--- src/rtl/qspi_seq_pkg.sv ---
// -----------------------------------------------------------------------------
// qspi_seq_pkg
// Shared definitions for the QSPI flash command sequencer:
//   - N25Q-class flash opcodes issued to qspi_master
//   - host operation encoding (op_e)
//   - sequencer FSM state encoding (state_e)
// -----------------------------------------------------------------------------
package qspi_seq_pkg;

    localparam logic [7:0] CMD_WREN = 8'h06;
    localparam logic [7:0] CMD_READ = 8'h03;
    localparam logic [7:0] CMD_PP   = 8'h02;
    localparam logic [7:0] CMD_SE   = 8'hD8;
    localparam logic [7:0] CMD_RDSR = 8'h05;

    typedef enum logic [1:0] {
        OP_READ    = 2'b00,
        OP_PROGRAM = 2'b01,
        OP_ERASE   = 2'b10,
        OP_RSVD    = 2'b11
    } op_e;

    typedef enum logic [3:0] {
        ST_IDLE,
        ST_WREN_ISS,
        ST_WREN_WAIT,
        ST_OP_ISS,
        ST_OP_WAIT,
        ST_GAP,
        ST_POLL_ISS,
        ST_POLL_WAIT,
        ST_RESP
    } state_e;

endpackage

--- src/rtl/qspi_flash_seq.sv ---
// -----------------------------------------------------------------------------
// qspi_flash_seq
// Turns single host requests (READ / PROGRAM / ERASE) into the flash command
// sequence for qspi_master. PROGRAM and ERASE run WREN, the operation, then
// RDSR polling (separated by POLL_GAP idle clocks) until WIP=0.
//
// Optional feature: define QSPI_SEQ_POLL_TIMEOUT_EN to bound polling to
// POLL_MAX RDSR transactions; exceeding it completes with o_rsp_err=1.
//
// Ports:
//   i_clk, i_rst_n                 clock, async active-low reset
//   i_req_valid/o_req_ready        host request handshake (ready only in IDLE)
//   i_req_op/addr/data             operation, flash address, program data
//   o_rsp_valid/data/err           one-cycle completion, read data, error flag
//   o_m_enable                     one-cycle start pulse to the master
//   o_m_command/addr/data/rw       master transaction fields (held until done)
//   o_m_burst_enable               tied 0
//   i_m_busy/i_m_done              master status
//   i_m_read_word                  master read result
// -----------------------------------------------------------------------------
module qspi_flash_seq
    import qspi_seq_pkg::*;
#(
    parameter int DATA_W   = 32,
    parameter int ADDR_W   = 24,
    parameter int POLL_GAP = 16,
    parameter int POLL_MAX = 4096
) (
    input  logic              i_clk,
    input  logic              i_rst_n,
    input  logic              i_req_valid,
    output logic              o_req_ready,
    input  logic [1:0]        i_req_op,
    input  logic [ADDR_W-1:0] i_req_addr,
    input  logic [DATA_W-1:0] i_req_data,
    output logic              o_rsp_valid,
    output logic [DATA_W-1:0] o_rsp_data,
    output logic              o_rsp_err,
    output logic              o_m_enable,
    output logic [7:0]        o_m_command,
    output logic [ADDR_W-1:0] o_m_addr,
    output logic [DATA_W-1:0] o_m_data,
    output logic              o_m_rw,
    output logic              o_m_burst_enable,
    input  logic              i_m_busy,
    input  logic              i_m_done,
    input  logic [DATA_W-1:0] i_m_read_word
);

    // A zero-width counter is not legal, so POLL_GAP=0 still gets one bit.
    localparam int GAP_W = (POLL_GAP > 0) ? $clog2(POLL_GAP + 1) : 1;

    state_e              state_q,     state_d;
    op_e                 op_q,        op_d;
    logic [ADDR_W-1:0]   addr_q,      addr_d;
    logic [DATA_W-1:0]   data_q,      data_d;
    logic [GAP_W-1:0]    gap_q,       gap_d;
    logic                rsp_valid_q, rsp_valid_d;
    logic [DATA_W-1:0]   rsp_data_q,  rsp_data_d;
    logic                rsp_err_q,   rsp_err_d;
    logic                m_enable_q,  m_enable_d;
    logic [7:0]          m_command_q, m_command_d;
    logic [ADDR_W-1:0]   m_addr_q,    m_addr_d;
    logic [DATA_W-1:0]   m_data_q,    m_data_d;
    logic                m_rw_q,      m_rw_d;

`ifdef QSPI_SEQ_POLL_TIMEOUT_EN
    localparam int POLL_W = $clog2(POLL_MAX + 1);
    logic [POLL_W-1:0]   poll_q,      poll_d;
`endif

    always_ff @(posedge i_clk or negedge i_rst_n) begin
        if (!i_rst_n) begin
            state_q     <= ST_IDLE;
            op_q        <= OP_READ;
            addr_q      <= '0;
            data_q      <= '0;
            gap_q       <= '0;
            rsp_valid_q <= 1'b0;
            rsp_data_q  <= '0;
            rsp_err_q   <= 1'b0;
            m_enable_q  <= 1'b0;
            m_command_q <= '0;
            m_addr_q    <= '0;
            m_data_q    <= '0;
            m_rw_q      <= 1'b0;
`ifdef QSPI_SEQ_POLL_TIMEOUT_EN
            poll_q      <= '0;
`endif
        end else begin
            state_q     <= state_d;
            op_q        <= op_d;
            addr_q      <= addr_d;
            data_q      <= data_d;
            gap_q       <= gap_d;
            rsp_valid_q <= rsp_valid_d;
            rsp_data_q  <= rsp_data_d;
            rsp_err_q   <= rsp_err_d;
            m_enable_q  <= m_enable_d;
            m_command_q <= m_command_d;
            m_addr_q    <= m_addr_d;
            m_data_q    <= m_data_d;
            m_rw_q      <= m_rw_d;
`ifdef QSPI_SEQ_POLL_TIMEOUT_EN
            poll_q      <= poll_d;
`endif
        end
    end

    always_comb begin
        state_d     = state_q;
        op_d        = op_q;
        addr_d      = addr_q;
        data_d      = data_q;
        gap_d       = gap_q;
        // Response fields are only meaningful for the single RESP cycle.
        rsp_valid_d = 1'b0;
        rsp_data_d  = '0;
        rsp_err_d   = 1'b0;
        m_enable_d  = 1'b0;
        // Transaction fields hold until the next issue.
        m_command_d = m_command_q;
        m_addr_d    = m_addr_q;
        m_data_d    = m_data_q;
        m_rw_d      = m_rw_q;
`ifdef QSPI_SEQ_POLL_TIMEOUT_EN
        poll_d      = poll_q;
`endif

        case (state_q)
            ST_IDLE: begin
                if (i_req_valid) begin
                    op_d   = op_e'(i_req_op);
                    addr_d = i_req_addr;
                    data_d = i_req_data;
`ifdef QSPI_SEQ_POLL_TIMEOUT_EN
                    poll_d = '0;
`endif
                    case (op_e'(i_req_op))
                        OP_READ:    state_d = ST_OP_ISS;
                        OP_PROGRAM,
                        OP_ERASE:   state_d = ST_WREN_ISS;
                        default: begin
                            state_d     = ST_RESP;
                            rsp_valid_d = 1'b1;
                            rsp_err_d   = 1'b1;
                        end
                    endcase
                end
            end

            ST_WREN_ISS: begin
                if (!i_m_busy) begin
                    m_enable_d  = 1'b1;
                    m_command_d = CMD_WREN;
                    m_addr_d    = '0;
                    m_data_d    = '0;
                    m_rw_d      = 1'b0;
                    state_d     = ST_WREN_WAIT;
                end
            end

            ST_WREN_WAIT: begin
                if (i_m_done) state_d = ST_OP_ISS;
            end

            ST_OP_ISS: begin
                if (!i_m_busy) begin
                    m_enable_d = 1'b1;
                    m_addr_d   = addr_q;
                    case (op_q)
                        OP_READ: begin
                            m_command_d = CMD_READ;
                            m_data_d    = '0;
                            m_rw_d      = 1'b1;
                        end
                        OP_PROGRAM: begin
                            m_command_d = CMD_PP;
                            m_data_d    = data_q;
                            m_rw_d      = 1'b0;
                        end
                        default: begin
                            m_command_d = CMD_SE;
                            m_data_d    = '0;
                            m_rw_d      = 1'b0;
                        end
                    endcase
                    state_d = ST_OP_WAIT;
                end
            end

            ST_OP_WAIT: begin
                if (i_m_done) begin
                    if (op_q == OP_READ) begin
                        state_d     = ST_RESP;
                        rsp_valid_d = 1'b1;
                        rsp_data_d  = i_m_read_word;
                    end else begin
                        state_d = ST_GAP;
                        gap_d   = '0;
                    end
                end
            end

            // Counter saturates at POLL_GAP; with POLL_GAP=0 the first
            // GAP cycle already satisfies the compare.
            ST_GAP: begin
                if (gap_q == GAP_W'(POLL_GAP)) state_d = ST_POLL_ISS;
                else                           gap_d   = gap_q + GAP_W'(1);
            end

            ST_POLL_ISS: begin
                if (!i_m_busy) begin
                    m_enable_d  = 1'b1;
                    m_command_d = CMD_RDSR;
                    m_addr_d    = '0;
                    m_data_d    = '0;
                    m_rw_d      = 1'b1;
`ifdef QSPI_SEQ_POLL_TIMEOUT_EN
                    poll_d      = poll_q + POLL_W'(1);
`endif
                    state_d     = ST_POLL_WAIT;
                end
            end

            ST_POLL_WAIT: begin
                if (i_m_done) begin
                    if (i_m_read_word[0]) begin
`ifdef QSPI_SEQ_POLL_TIMEOUT_EN
                        if (poll_q >= POLL_W'(POLL_MAX)) begin
                            state_d     = ST_RESP;
                            rsp_valid_d = 1'b1;
                            rsp_err_d   = 1'b1;
                        end else begin
                            state_d = ST_GAP;
                            gap_d   = '0;
                        end
`else
                        state_d = ST_GAP;
                        gap_d   = '0;
`endif
                    end else begin
                        state_d     = ST_RESP;
                        rsp_valid_d = 1'b1;
                    end
                end
            end

            ST_RESP: state_d = ST_IDLE;

            default: state_d = ST_IDLE;
        endcase
    end

    assign o_req_ready      = (state_q == ST_IDLE);
    assign o_rsp_valid      = rsp_valid_q;
    assign o_rsp_data       = rsp_data_q;
    assign o_rsp_err        = rsp_err_q;
    assign o_m_enable       = m_enable_q;
    assign o_m_command      = m_command_q;
    assign o_m_addr         = m_addr_q;
    assign o_m_data         = m_data_q;
    assign o_m_rw           = m_rw_q;
    assign o_m_burst_enable = 1'b0;

endmodule

--- config.mk ---
export PLATFORM = asap7
export DESIGN_NAME = qspi_flash_seq
export DESIGN_NICKNAME = d
export VERILOG_FILES = /design/src/rtl/qspi_seq_pkg.sv /design/src/rtl/qspi_flash_seq.sv
export SDC_FILE = /design/constraint.sdc
export NUM_CORES = 1
export LEC_CHECK = 0
export BUFFER_PORTS_ARGS = -buffer_cell BUFx3_ASAP7_75t_R
export CAP_MARGIN = 20
export CORE_MARGIN = 1
export CORE_UTILIZATION = 58
export CORNER = BC
export CTS_CLUSTER_SIZE = 10
export DETAILED_ROUTE_END_ITERATION = 10
export HOLD_SLACK_MARGIN = 3.0
export PLACE_DENSITY = 0.87
export REMOVE_ABC_BUFFERS = 1
export SLEW_MARGIN = 20
export SYNTH_ARGS = -nofsm -noshare
export SYNTH_HDL_FRONTEND = slang
export SYNTH_SLANG_ARGS = --single-unit
--- constraint.sdc ---
# times in ps, capacitances in fF
create_clock -name i_clk -period 325 [get_ports i_clk]
set_input_delay 32.5 -clock i_clk [delete_from_list [all_inputs] [get_ports i_clk]]
set_output_delay 32.5 -clock i_clk [all_outputs]
set_load 3 [all_outputs]
Yosys cells after proc, flatten, opt, wreduce, memory -nomap -nowiden
Index checks and enable logic that the tools add are counted.
{ "totals": {"word_cells": 99, "output_inout_bits": 102, "reg_bits": 167, "inputBits": 95} }
{ "op_classes": {"muxes": 47, "n_eq_ne": 23, "n_reduce_logical": 15, "add_sub_neg": 1} }
{ "ops": {"columns": ["operator", "n"], "rows": [
  ["32-bit two-way mux", 6],
  ["32-bit case mux with 2 select lines", 1],
  ["24-bit two-way mux", 2],
  ["24-bit case mux with 2 select lines", 1],
  ["4-bit two-way mux", 10],
  ["4-bit case mux with 8 select lines", 1],
  ["5-bit two-way mux", 5],
  ["8-bit two-way mux", 3],
  ["2-bit inequality test (second input constant)", 12],
  ["8-bit case mux with 3 select lines", 1],
  ["4-bit by 3-bit equality test with 1-bit output (second input constant)", 4],
  ["8-bit case mux with 2 select lines", 1],
  ["5-bit case mux with 3 select lines", 1],
  ["1-bit two-way mux", 12],
  ["4-bit by 2-bit equality test with 1-bit output (second input constant)", 2],
  ["4-bit case mux with 2 select lines", 1],
  ["8-bit AND reduction", 1],
  ["1-bit case mux with 3 select lines", 2],
  ["6-bit AND reduction", 1],
  ["3-bit nonzero test", 2],
  ["3-bit OR reduction", 2],
  ["5-bit by 1-bit adder with 5-bit output (second input constant)", 1],
  ["5-bit equality test (second input constant)", 1],
  ["2-bit by 1-bit equality test with 1-bit output (second input constant)", 2],
  ["other kinds (9)", 11]
]} }

Longest topological paths before layout
Gate-level depths: netlist of run 1.
{ "depth": {"ltp_word": 5, "ltp_mapped": 9, "depth_no_buf": 5} }

Worst setup path before layout of run 1
Ideal clock, no wire load.
{ "synth_timing": {"kind": "register -> register", "from": "register state_q[3]", "to": "register m_data_q[10], in the netlist o_m_data[10]", "n_path_buf": 3, "stages_incl_launch_ff": 9, "period_less_slack_ps": 219.9, "t_arrival_ps": 204.2, "required_time_ps": 309.3, "path_slack_ps": 105.1, "path_cell_list": "DFFASRHQNx1 -> INVx1 -> OR4x1 -> OR2x2 -> BUFx6f -> OR3x1 -> BUFx6f -> BUFx12f -> OAI22x1"} }
{ "synth_between": {"elab_chain_len": 4, "elab_cells_between_ends": 9} }
{ "synth_rtl": {"columns": ["element", "line_no", "text"], "rows": [
  ["from (decl)", "qspi_flash_seq.sv:53", "state_e state_q, state_d;"],
  ["from (signal assigned)", "qspi_flash_seq.sv:91", "state_q <= state_d;"],
  ["4-bit by 3-bit equality test with 1-bit output or 4-bit by 1-bit equality test with 1-bit output (tied branches)", "qspi_flash_seq.sv:130", "case (state_q)"],
  ["2-bit OR reduction (no line)", null, null],
  ["2-bit inequality test (no line) or 2-bit nonzero test (tied branches)", null, null],
  ["3-bit AND reduction (no line)", null, null],
  ["to (signal assigned)", "qspi_flash_seq.sv:102", "m_data_q <= m_data_d;"],
  ["to (decl)", "qspi_flash_seq.sv:64", "logic [DATA_W-1:0] m_data_q, m_data_d;"]
]} }
Several ways; a longest one is shown, not always the timed one.
A chain may end at the register's enable or synchronous reset.

Worst setup path in the final report of run 1
{ "layout_timing": {"from": "register state_q[0]", "to": "register data_q[17]"} }
{ "layout_between": {"elab_chain_len": 2} }
{ "layout_rtl": {"columns": ["element", "line_no", "text"], "rows": [
  ["4-bit zero test", "qspi_flash_seq.sv:130", null],
  ["2-bit AND reduction (no line)", null, null],
  ["to (signal assigned)", "qspi_flash_seq.sv:94", "data_q <= data_d;"],
  ["to (decl)", "qspi_flash_seq.sv:56", "logic [DATA_W-1:0] data_q, data_d;"]
]} }
Every way passes these cells.

==> impl_metrics.json, run 1 <==
{
  "status": "finished, final reports clean",
  "cts_tree": "done",
  "area.growth.synth_to_final_pct": 43.99,
  "fin_nets": 1239,
  "cts-root-buf": "BUFx4",
  "internal-power_w": 0.002028,
  "dieArea_sq_um": 227.5,
  "finalHoldViolCount": 0,
  "r2r_end": "data_q[17]",
  "drt_iter0_drc": 252,
  "clk_pin_slew_ps": 13,
  "grtUsageTotal": 0.1338,
  "wl_per_cell_um": 2.036,
  "place.gp.congestion": 0.5798,
  "ys_ff_latch": 162,
  "post_cts_resized": 0,
  "drtPass1Iterations": 4,
  "numCtsBuffers": 17,
  "port_buffers": 194,
  "drive_above_1_share": 0.4282,
  "overflow": 0,
  "hold_buffers": 185,
  "num_rows": 48,
  "timing.rr.start": "state_q[0]",
  "finalMaxSlewViolations": 0,
  "ir_drop_v": 0.007372,
  "crit_path_end": "data_q[17]",
  "p_clk_frac": 0.202,
  "die_w_um": 15.08,
  "crit_path_start_kind": "flip-flop",
  "hp-class": "input pin to flip-flop",
  "power.switching_w": 0.001219,
  "htreeDepth": 4,
  "pre_cts_ws_ps": 79.72,
  "drtAntennaViolNets": 0,
  "grt_pass1_wl_mm": 3.876,
  "route.detailed.drc": 0,
  "maxCapViolCount": 0,
  "dpl-instance-area_sq_um": 123.5,
  "p_leak_nw": 66.91,
  "crit_cells": 6,
  "n_antenna_cell": 0,
  "period_share": 0.8019,
  "crit_buf_inv": 1,
  "vias": 7854,
  "first_global_vias": 7479,
  "clock_skew_ps": 4.572,
  "power_density_nw_per_um2": 22710,
  "cts_setup_buffers": 0,
  "final_util": 0.8477,
  "crit_path_end_kind": "flip-flop",
  "hpwl_mm": 1.460,
  "clock_latency_ps": 63,
  "io_pins": 197,
  "relSlewSlack": 0.3589,
  "max_freq_mhz": 3837,
  "cts.path.max_buffers": 2,
  "period_minus_slack_ps": 260.6,
  "syn_inst": 596,
  "drt_wl_total_mm": 2.549,
  "crit_arrival_ps": 308,
  "worst_pin_slew_ps": 205.1,
  "criticalPathCategory": "flip-flop to flip-flop",
  "setup_viol": 0,
  "grt_max_degree": 71,
  "avgSynthCellArea_sq_um": 0.1666,
  "combPwrFrac": 0.388,
  "synth_warnings": 1,
  "r2r_cells": 6,
  "finalWorstSetupSlack_ps": 64.38,
  "cp_top_family": "simple AND/OR/NAND/NOR gates",
  "clock-sinks": 162,
  "die_h_um": 15.08,
  "cp.required_ps": 372,
  "pwr-share-seq": 0.410,
  "crit_slowest_cell": "DFFASRHQNx1",
  "crit_path_max_incr_delay_ps": 72,
  "design_area_sq_um": 143.0,
  "core-area_sq_um": 168.7,
  "p_sw_frac": 0.3754,
  "mappedNetlistArea_sq_um": 99.29,
  "synth_cell_types": 29,
  "path_max_fanout": 48,
  "reg2reg_slack_ps": 64,
  "grt_setup_unrepaired": "no",
  "worstPathCellList": "AND2x2, AND3x1, AND2x4, BUFx6f, NOR2x1, AO21x1",
  "crit_start": "state_q[0]",
  "fin_hold_ws_ps": 4.461,
  "drt-vias-per-instance": 6.273,
  "seq_area_frac_synth": 0.6185,
  "start_util": 0.5887
}
[power by group through the flow]
stage	logic (W)	registers, W	clock network, W
floorplan	0.000855	0.00130	0
global placement	0.00117	0.00133	0
detailed placement	0.00119	0.00133	0
CTS	0.00124	0.00132	0.000650
global route	0.00131	0.00135	0.000675
finish	0.00126	0.00133	0.000655
[layout by cell type (no fill, tap or decap)]
cell         count
BUFx3          205
BUFx2          203
DFFASRHQNx1    162
TIEHIx1        162
INVx1          111
NOR2x1          64
AO21x1          62
OAI22x1         58
AND2x2          36
BUFx10          16
OA21x2          11
AND3x1          10
OR4x1            7
INVx4            5
AND4x1           4
NAND2x1          4
OAI21x1          4
INVx5            4
NOR3x1           3
OR3x1            3
OR2x2            3
BUFx6f           3
OR5x1            2
TIELOx1          2
INVx3            2
AND2x4           1
OA211x2          1
OA31x2           1
AOI22x1          1
AO32x1           1
AND5x1           1
MAJx2            1
BUFx4            1
BUFx12           1
BUFx8            1
[state kept, by name, summed over array words and instances (netlist names)]
signal       flops
data_q          32
gap_q            5
o_m_command      4
op_q             2
o_rsp_err        1
o_rsp_valid      1
o_rsp_data      32
o_m_data        32
o_m_addr        24
state_q          4
addr_q          24
o_m_enable       1
[routing by layer]
metal	wire [um]	vias to the layer above	track usage
M3	1288	757	0.2778
M2	728	4168	0.2720
M4	443	105	0.07569
M1	-	2824	-
M7	0	-	0
M5	88	0	0.03279
M6	0	0	0
[area by class of cell]
class / instances / area, sq um
Clock inverter: 10 / 0.9040
Tap cell: 96 / 2.799
Fill cell: 635 / 25.69
Sequential cell: 162 / 61.41
Multi-Input combinational cell: 278 / 28.80
Timing Repair Buffer: 409 / 33.02
Tie cell: 164 / 7.173
Clock buffer: 21 / 3.922
Inverter: 112 / 4.943
[worst min-delay path by stage]
stage	start	end	slack [ps]	cells after the start
CTS	i_m_read_word[22]	o_rsp_data[22]	3	4
floorplan	i_rst_n	addr_q[0]	16	0
global route	i_m_read_word[16]	o_rsp_data[16]	3	4
finish	i_m_read_word[21]	o_rsp_data[21]	4	4
global placement	gap_q[4]	gap_q[4]	38	1
detailed placement	gap_q[4]	gap_q[4]	38	1
[worst reg2reg max path, stage delays in order, from the launching register on]
cell and delay [ps]:
DFFASRHQNx1 72, AND2x2 30, AND3x1 16, AND2x4 27
BUFx6f 68, NOR2x1 18, AO21x1 13
[stage by stage]
step | instances | TNS, ps | total power, W
2_1_floorplan | 716 | -15.39 | 0.002157
3_3_place_gp | 1020 | 0 | 0.002497
4_1_cts | 1236 | 0 | 0.003211
5_1_grt | 1252 | 0 | 0.003331
6_report | 1252 | 0 | 0.003247
3_5_place_dp | 1020 | 0 | 0.002519
[Yosys cell counts]
| cell type | number | area [sq um] |
|---|---|---|
| AND3x1 | 10 | 0.8748 |
| DFFASRHQNx1 | 162 | 61.41 |
| NOR2x1 | 64 | 5.599 |
| OR4x1 | 7 | 0.7144 |
| NOR3x1 | 3 | 0.4811 |
| OR5x1 | 2 | 0.2333 |
| TIEHIx1 | 1 | 0.04374 |
| AOI22x1 | 1 | 0.1458 |
| OAI21x1 | 4 | 0.4666 |
| AO32x1 | 1 | 0.1166 |
| OA211x2 | 1 | 0.1166 |
| BUFx12f | 3 | 0.7873 |
| BUFx2 | 22 | 1.604 |
| OAI22x1 | 58 | 8.456 |
| OR2x2 | 3 | 0.2624 |
| OA31x2 | 1 | 0.2187 |
| TIELOx1 | 1 | 0.04374 |
| AO21x1 | 62 | 5.424 |
| NAND2x1 | 4 | 0.3499 |
| MAJx2 | 1 | 0.1312 |
| AND2x2 | 37 | 3.237 |
| AND4x1 | 4 | 0.4082 |
| OA21x2 | 11 | 1.123 |
| INVx1 | 111 | 4.855 |
| BUFx3 | 13 | 1.137 |
| BUFx6f | 4 | 0.5832 |
| AND5x1 | 1 | 0.1166 |
| OR3x1 | 3 | 0.2624 |
| INVx4 | 1 | 0.08748 |
[kinds of logic (layout without fill, tap and decap cells)]
| family | after synthesis | after routing | synth area share |
|---|---|---|---|
| compound gates | 139 | 139 | 0.1618 |
| fa+ha+maj | 1 | 1 | 0.001322 |
| buf+inv | 154 | 552 | 0.09119 |
| flops | 162 | 162 | 0.6185 |
| other cells | 2 | 164 | 0.0008811 |
| simple gates | 138 | 138 | 0.1263 |
(Power assumes the default switching activity.)
==> run 2, diff against run 1 <==
- CORE_UTILIZATION: 58 -> 54
- PLACE_DENSITY: 0.87 -> 0.82
- clock period: 325 -> 260 ps (I/O delays scaled with it)
==> run 2 against run 1 <==
Net effect: register-to-register slack lost 45 ps; sequential share of layout area decreased by 1.9 points; maximum frequency is 8.4% higher; combinational power is 44% higher; first-iteration DRC count increased by 0.40%; largest power group is now combinational logic.
==> impl_metrics.json, run 2 (synthesis gave the netlist of run 1 again) <==
{
  "reg2reg_slack_ps": 20,
  "worst_hold_path.endpoint": "op_q[1]",
  "r2r_cells": 6,
  "setup_viol": 0,
  "drt_iter0_drc": 253,
  "grtUsageTotal": 0.1239,
  "htreeDepth": 4,
  "max_freq_mhz": 4160,
  "route.m3.wl_mm": 1.307,
  "route.detailed.drc": 0,
  "period_share": 0.9245,
  "drive_above_1_share": 0.4652,
  "timing.rr.start": "state_q[3]",
  "crit_buf_inv": 2,
  "tns_ps": 0,
  "p_leak_nw": 71.83,
  "finalHoldViolCount": 0,
  "post_cts_resized": 0,
  "final_util": 0.8371,
  "final_cell_mix": "BUFx2, BUFx3, DFFASRHQNx1, TIEHIx1, INVx1",
  "drtAntennaViolNets": 0,
  "m2Wirelength_um": 782,
  "cp.required_ps": 306,
  "top_layer": "M5",
  "crit_slowest_cell": "DFFASRHQNx1",
  "port_buffers": 194,
  "crit_path_start_kind": "flip-flop",
  "criticalPathCategory": "flip-flop to flip-flop",
  "status": "finished, final reports clean",
  "io_pins": 197,
  "finalMaxSlewViolations": 0,
  "hpwl_mm": 1.429,
  "cts-root-buf": "BUFx4",
  "clock_latency_ps": 62,
  "hold_start": "i_req_op[1]",
  "drt-vias-per-instance": 6.148,
  "filler_cell_count": 696,
  "final_common_cell": "BUFx2",
  "drtPass1Iterations": 4,
  "design_area_sq_um": 149.5,
  "numCtsBuffers": 17,
  "clock-sinks": 162,
  "core-area_sq_um": 178.6,
  "die_w_um": 15.56,
  "fin_nets": 1318,
  "clk_pin_slew_ps": 13,
  "drt_wl_total_mm": 2.575,
  "start_util": 0.5559,
  "cts_setup_buffers": 0,
  "hold_depth": 4,
  "crit_path_end_kind": "flip-flop",
  "crit_arrival_ps": 286,
  "wl_per_cell_um": 1.930,
  "maxCapViolCount": 0,
  "grt_pass1_wl_mm": 3.828,
  "first_global_vias": 7516,
  "cts_tree": "done",
  "path_max_fanout": 32,
  "area.growth.synth_to_final_pct": 50.57,
  "power_density_nw_per_um2": 28750,
  "crit_start": "state_q[3]",
  "cp_top_family": "simple AND/OR/NAND/NOR gates",
  "grt_max_degree": 56,
  "worstPathCellList": "INVx1, OR4x1, OR2x2, OR3x1, BUFx6f, OAI22x1",
  "dieArea_sq_um": 242.1,
  "grt_setup_unrepaired": "no",
  "die_h_um": 15.56,
  "ir_drop_v": 0.008065,
  "hp-class": "input pin to flip-flop",
  "vias": 8202,
  "n_antenna_cell": 0,
  "place.gp.congestion": 0.5717,
  "hold_buffers": 213,
  "worst_pin_slew_ps": 108.8,
  "num_rows": 49,
  "period_minus_slack_ps": 240.4,
  "relSlewSlack": 0.6599,
  "overflow": 0,
  "clock_skew_ps": 4.185,
  "r2r_end": "o_m_data[16]",
  "route.m4.wl_um": 393,
  "crit_path_max_incr_delay_ps": 56,
  "cts.path.max_buffers": 2,
  "dpl-instance-area_sq_um": 124.1
}
==> run 2: cell types whose count changed in the layout (fill, tap and decap cells not counted) <==
cell          previous run  this run
BUFx8                    1         3
BUFx6f                   3         7
BUFx12                   1         0
CKINVDCx5p33             0         1
INVx5                    4         6
INVx3                    2         1
BUFx2                  203       276
==> run 2: report_power, final <==
| part | internal (W) | total, W | leakage [nW] | switching (W) |
|---|---|---|---|---|
| sequential | 0.00131 | 0.00164 | 17.6 | 0.000331 |
| clock | 0.000446 | 0.000842 | 4.56 | 0.000396 |
| combinational | 0.000958 | 0.00182 | 49.7 | 0.000859 |
| total | 0.00271 | 0.00430 | 71.8 | 0.00159 |
==> run 2: worst max path at each step <==
stage | to | slack [ps] | cells past startpoint
5_1_grt | o_m_data[2] | 14 | 6
4_1_cts | o_m_data[9] | 30 | 6
3_3_place_gp | o_m_data[3] | 42 | 6
6_report | o_m_data[16] | 20 | 6
3_5_place_dp | o_m_data[9] | 34 | 6
2_1_floorplan | o_rsp_valid | -73 | 5
==> run 2: cell type report <==
type	instances	area [sq um]	share of cell area
Clock buffer	20	3.893	0.02604
Clock inverter	12	1.356	0.009070
Inverter	112	4.943	0.03306
Multi-Input combinational cell	278	28.80	0.1926
Sequential cell	162	61.41	0.4108
Tap cell	98	2.858	0.01911
Tie cell	164	7.173	0.04798
Timing Repair Buffer	488	39.07	0.2614
==> run 2: through the flow <==
stage,hold slack (ps),setup WS [ps],cells,power [W]
2_1_floorplan,9.097,-72.69,716,0.002697
4_1_cts,-23.94,30.37,1271,0.004183
5_1_grt,3.106,14.28,1334,0.004414
6_report,5.376,19.64,1334,0.004298
3_3_place_gp,36.20,41.55,1026,0.003139
3_5_place_dp,36.44,34.01,1026,0.003162
==> run 2: worst register-to-register path, stage delays in order (launching register included) <==
cell and delay, ps:
DFFASRHQNx1 56, INVx1 22, OR4x1 35, OR2x2 21, OR3x1 23, BUFx6f 20, OAI22x1 46
==> run 2: per-layer routing <==
| metal | track usage | vias to the layer above |
|---|---|---|
| M3 | 0.2533 | 714 |
| M4 | 0.07274 | 108 |
| M7 | 0 | - |
| M2 | 0.2533 | 4397 |
| M6 | 0 | 0 |
| M5 | 0.03141 | 0 |
| M1 | - | 2983 |
==> run 3, diff against run 2 <==
- CORE_UTILIZATION: 54 -> 35
- PLACE_DENSITY: 0.82 -> unset
==> run 3 against run 2 <==
Net effect: wire length shrank 10%; count of clock-buffer cells in the layout down 1; critical path type unchanged; critical endpoint is now data_q[31]; sequential power about the same; worst hold slack got worse by 1.1 ps; clock power up 2.9%; core utilization fell by 30 points; total power grew 0.29%; sequential cell count is the same; non-clock buffer count grew 8; first-iteration DRC count decreased by 33%; cell area grew 1.8%; combinational power hardly changed.
==> impl_metrics.json, run 3 (synthesis gave the netlist of run 1 again) <==
{
  "port_buffers": 194,
  "multiInputGateArea_sq_um": 28.80,
  "cts_setup_buffers": 0,
  "drtAntennaViolNets": 0,
  "drt-vias-per-instance": 5.724,
  "final_cell_mix": "BUFx2, BUFx3, DFFASRHQNx1, TIEHIx1, INVx1",
  "period_minus_slack_ps": 236.9,
  "worst_pin_slew_ps": 108.4,
  "worstPathCellList": "AND2x2, AND3x1, AND2x4, BUFx6f, NOR2x1, AO21x1, BUFx2",
  "design_area_sq_um": 152.3,
  "crit_path_end_kind": "flip-flop",
  "crit_path_start_kind": "flip-flop",
  "status": "finished, final reports clean",
  "final_common_cell": "BUFx2",
  "dieArea_sq_um": 355.0,
  "cp.required_ps": 308,
  "grtUsageTotal": 0.07872,
  "grt_max_degree": 49,
  "clock_latency_ps": 63,
  "route.m4.wl_um": 270,
  "start_util": 0.3532,
  "r2r_cells": 7,
  "hpwl_mm": 1.549,
  "drive_above_1_share": 0.4686,
  "vias": 7831,
  "first_global_vias": 7260,
  "numCtsBuffers": 17,
  "criticalPathCategory": "flip-flop to flip-flop",
  "num_rows": 62,
  "die_w_um": 18.84,
  "route.m3.wl_mm": 1.063,
  "n_antenna_cell": 0,
  "fin_nets": 1326,
  "clock_skew_ps": 4.360,
  "drt_wl_total_mm": 2.311,
  "ff_latch_area_sq_um": 61.41,
  "grt_setup_unrepaired": "no",
  "clk_pin_slew_ps": 16,
  "core-area_sq_um": 281.1,
  "path_max_fanout": 34,
  "setup_viol": 0,
  "fin_hold_ws_ps": 4.258,
  "hp-class": "input pin to async pin",
  "p_leak_nw": 72.85,
  "layout.cells.non_filler": 1368,
  "cts.path.max_buffers": 2,
  "finalHoldViolCount": 0,
  "route.detailed.drc": 0,
  "finalMaxSlewViolations": 0,
  "pre_cts_ws_ps": 33.03,
  "ir_drop_v": 0.008345,
  "maxCapViolCount": 0,
  "final_util": 0.5416,
  "cts_tree": "done",
  "drtPass1Iterations": 4,
  "grt_pass1_wl_mm": 3.629,
  "die_h_um": 18.84,
  "relSlewSlack": 0.6613,
  "finalWorstSetupSlack_ps": 23.08,
  "place.gp.congestion": 0.5343,
  "crit_arrival_ps": 285,
  "dpl-instance-area_sq_um": 125.6,
  "htreeDepth": 4,
  "post_cts_resized": 0,
  "cts-root-buf": "BUFx4",
  "power_density_nw_per_um2": 28310,
  "io_pins": 197,
  "crit_path_max_incr_delay_ps": 63,
  "m2Wirelength_um": 903,
  "area.growth.synth_to_final_pct": 53.35,
  "overflow": 0,
  "crit_slowest_cell": "DFFASRHQNx1",
  "drt_iter0_drc": 170,
  "period_share": 0.9112,
  "hold_buffers": 219,
  "clock-sinks": 162,
  "numPlacedInstances": 1058,
  "filler_cell_count": 1424,
  "max_freq_mhz": 4221,
  "wl_per_cell_um": 1.689
}
## run 3: cell count changes in the layout (fill, tap and decap cells not counted)
cell / change
BUFx3: +3
BUFx2: +2
CKINVDCx5p33: +3
INVx4: +1
INVx5: -4
BUFx6f: +3
BUFx12: +1
BUFx8: -2
INVx3: -1
CKINVDCx6p67: +2
## run 3: stage by stage
| step | power (W) | setup TNS (ps) |
|---|---|---|
| 6_report | 0.004310 | 0 |
| 5_1_grt | 0.004456 | 0 |
| 4_1_cts | 0.004256 | 0 |
| 3_5_place_dp | 0.003189 | 0 |
| 3_3_place_gp | 0.003176 | 0 |
| 2_1_floorplan | 0.002697 | -6011 |
## run 3: worst paths after layout
kind / from / end / slack [ps]
worst max-delay path: state_q[0] / data_q[31] / 23
worst min-delay path: i_rst_n / o_m_data[22] / 4
worst max register to register: state_q[0] / data_q[31] / 23
worst min register to register: data_q[26] / o_m_data[26] / 35
max in group asynchronous: i_rst_n / o_m_data[20] / 209
min in group i_clk: i_req_addr[12] / addr_q[12] / 8
## run 3: metal layers
metal  track usage  part of all wire
M7               0                 0
M6               0                 0
M5         0.02234             0.032
M4         0.04239              0.12
M3          0.1483              0.46
M2          0.1762              0.39
## run 3: critical path: cells and delay by family (launching register included)
family | cells | cell delay, ps
buffers and inverters | 2 | 44
AO/OA/AOI/OAI | 1 | 12
AND/OR/NAND/NOR | 4 | 81
flip-flops | 1 | 63
## run 3: final cells by class
class,count,area share
repair buffers,496,0.2622
clock buffers,19,0.02480
well taps,124,0.02375
tie cells,164,0.04711
clock inverters,13,0.01724
flip-flops and latches,162,0.4033
inverters,112,0.03246
multi-input cells,278,0.1891
## run 3: where the power goes
part           leakage, nW  internal, W  switching, W
combinational         50.6     0.000975      0.000838
sequential            17.6      0.00131      0.000325
clock                 4.68     0.000446      0.000420
total                 72.9      0.00273       0.00158
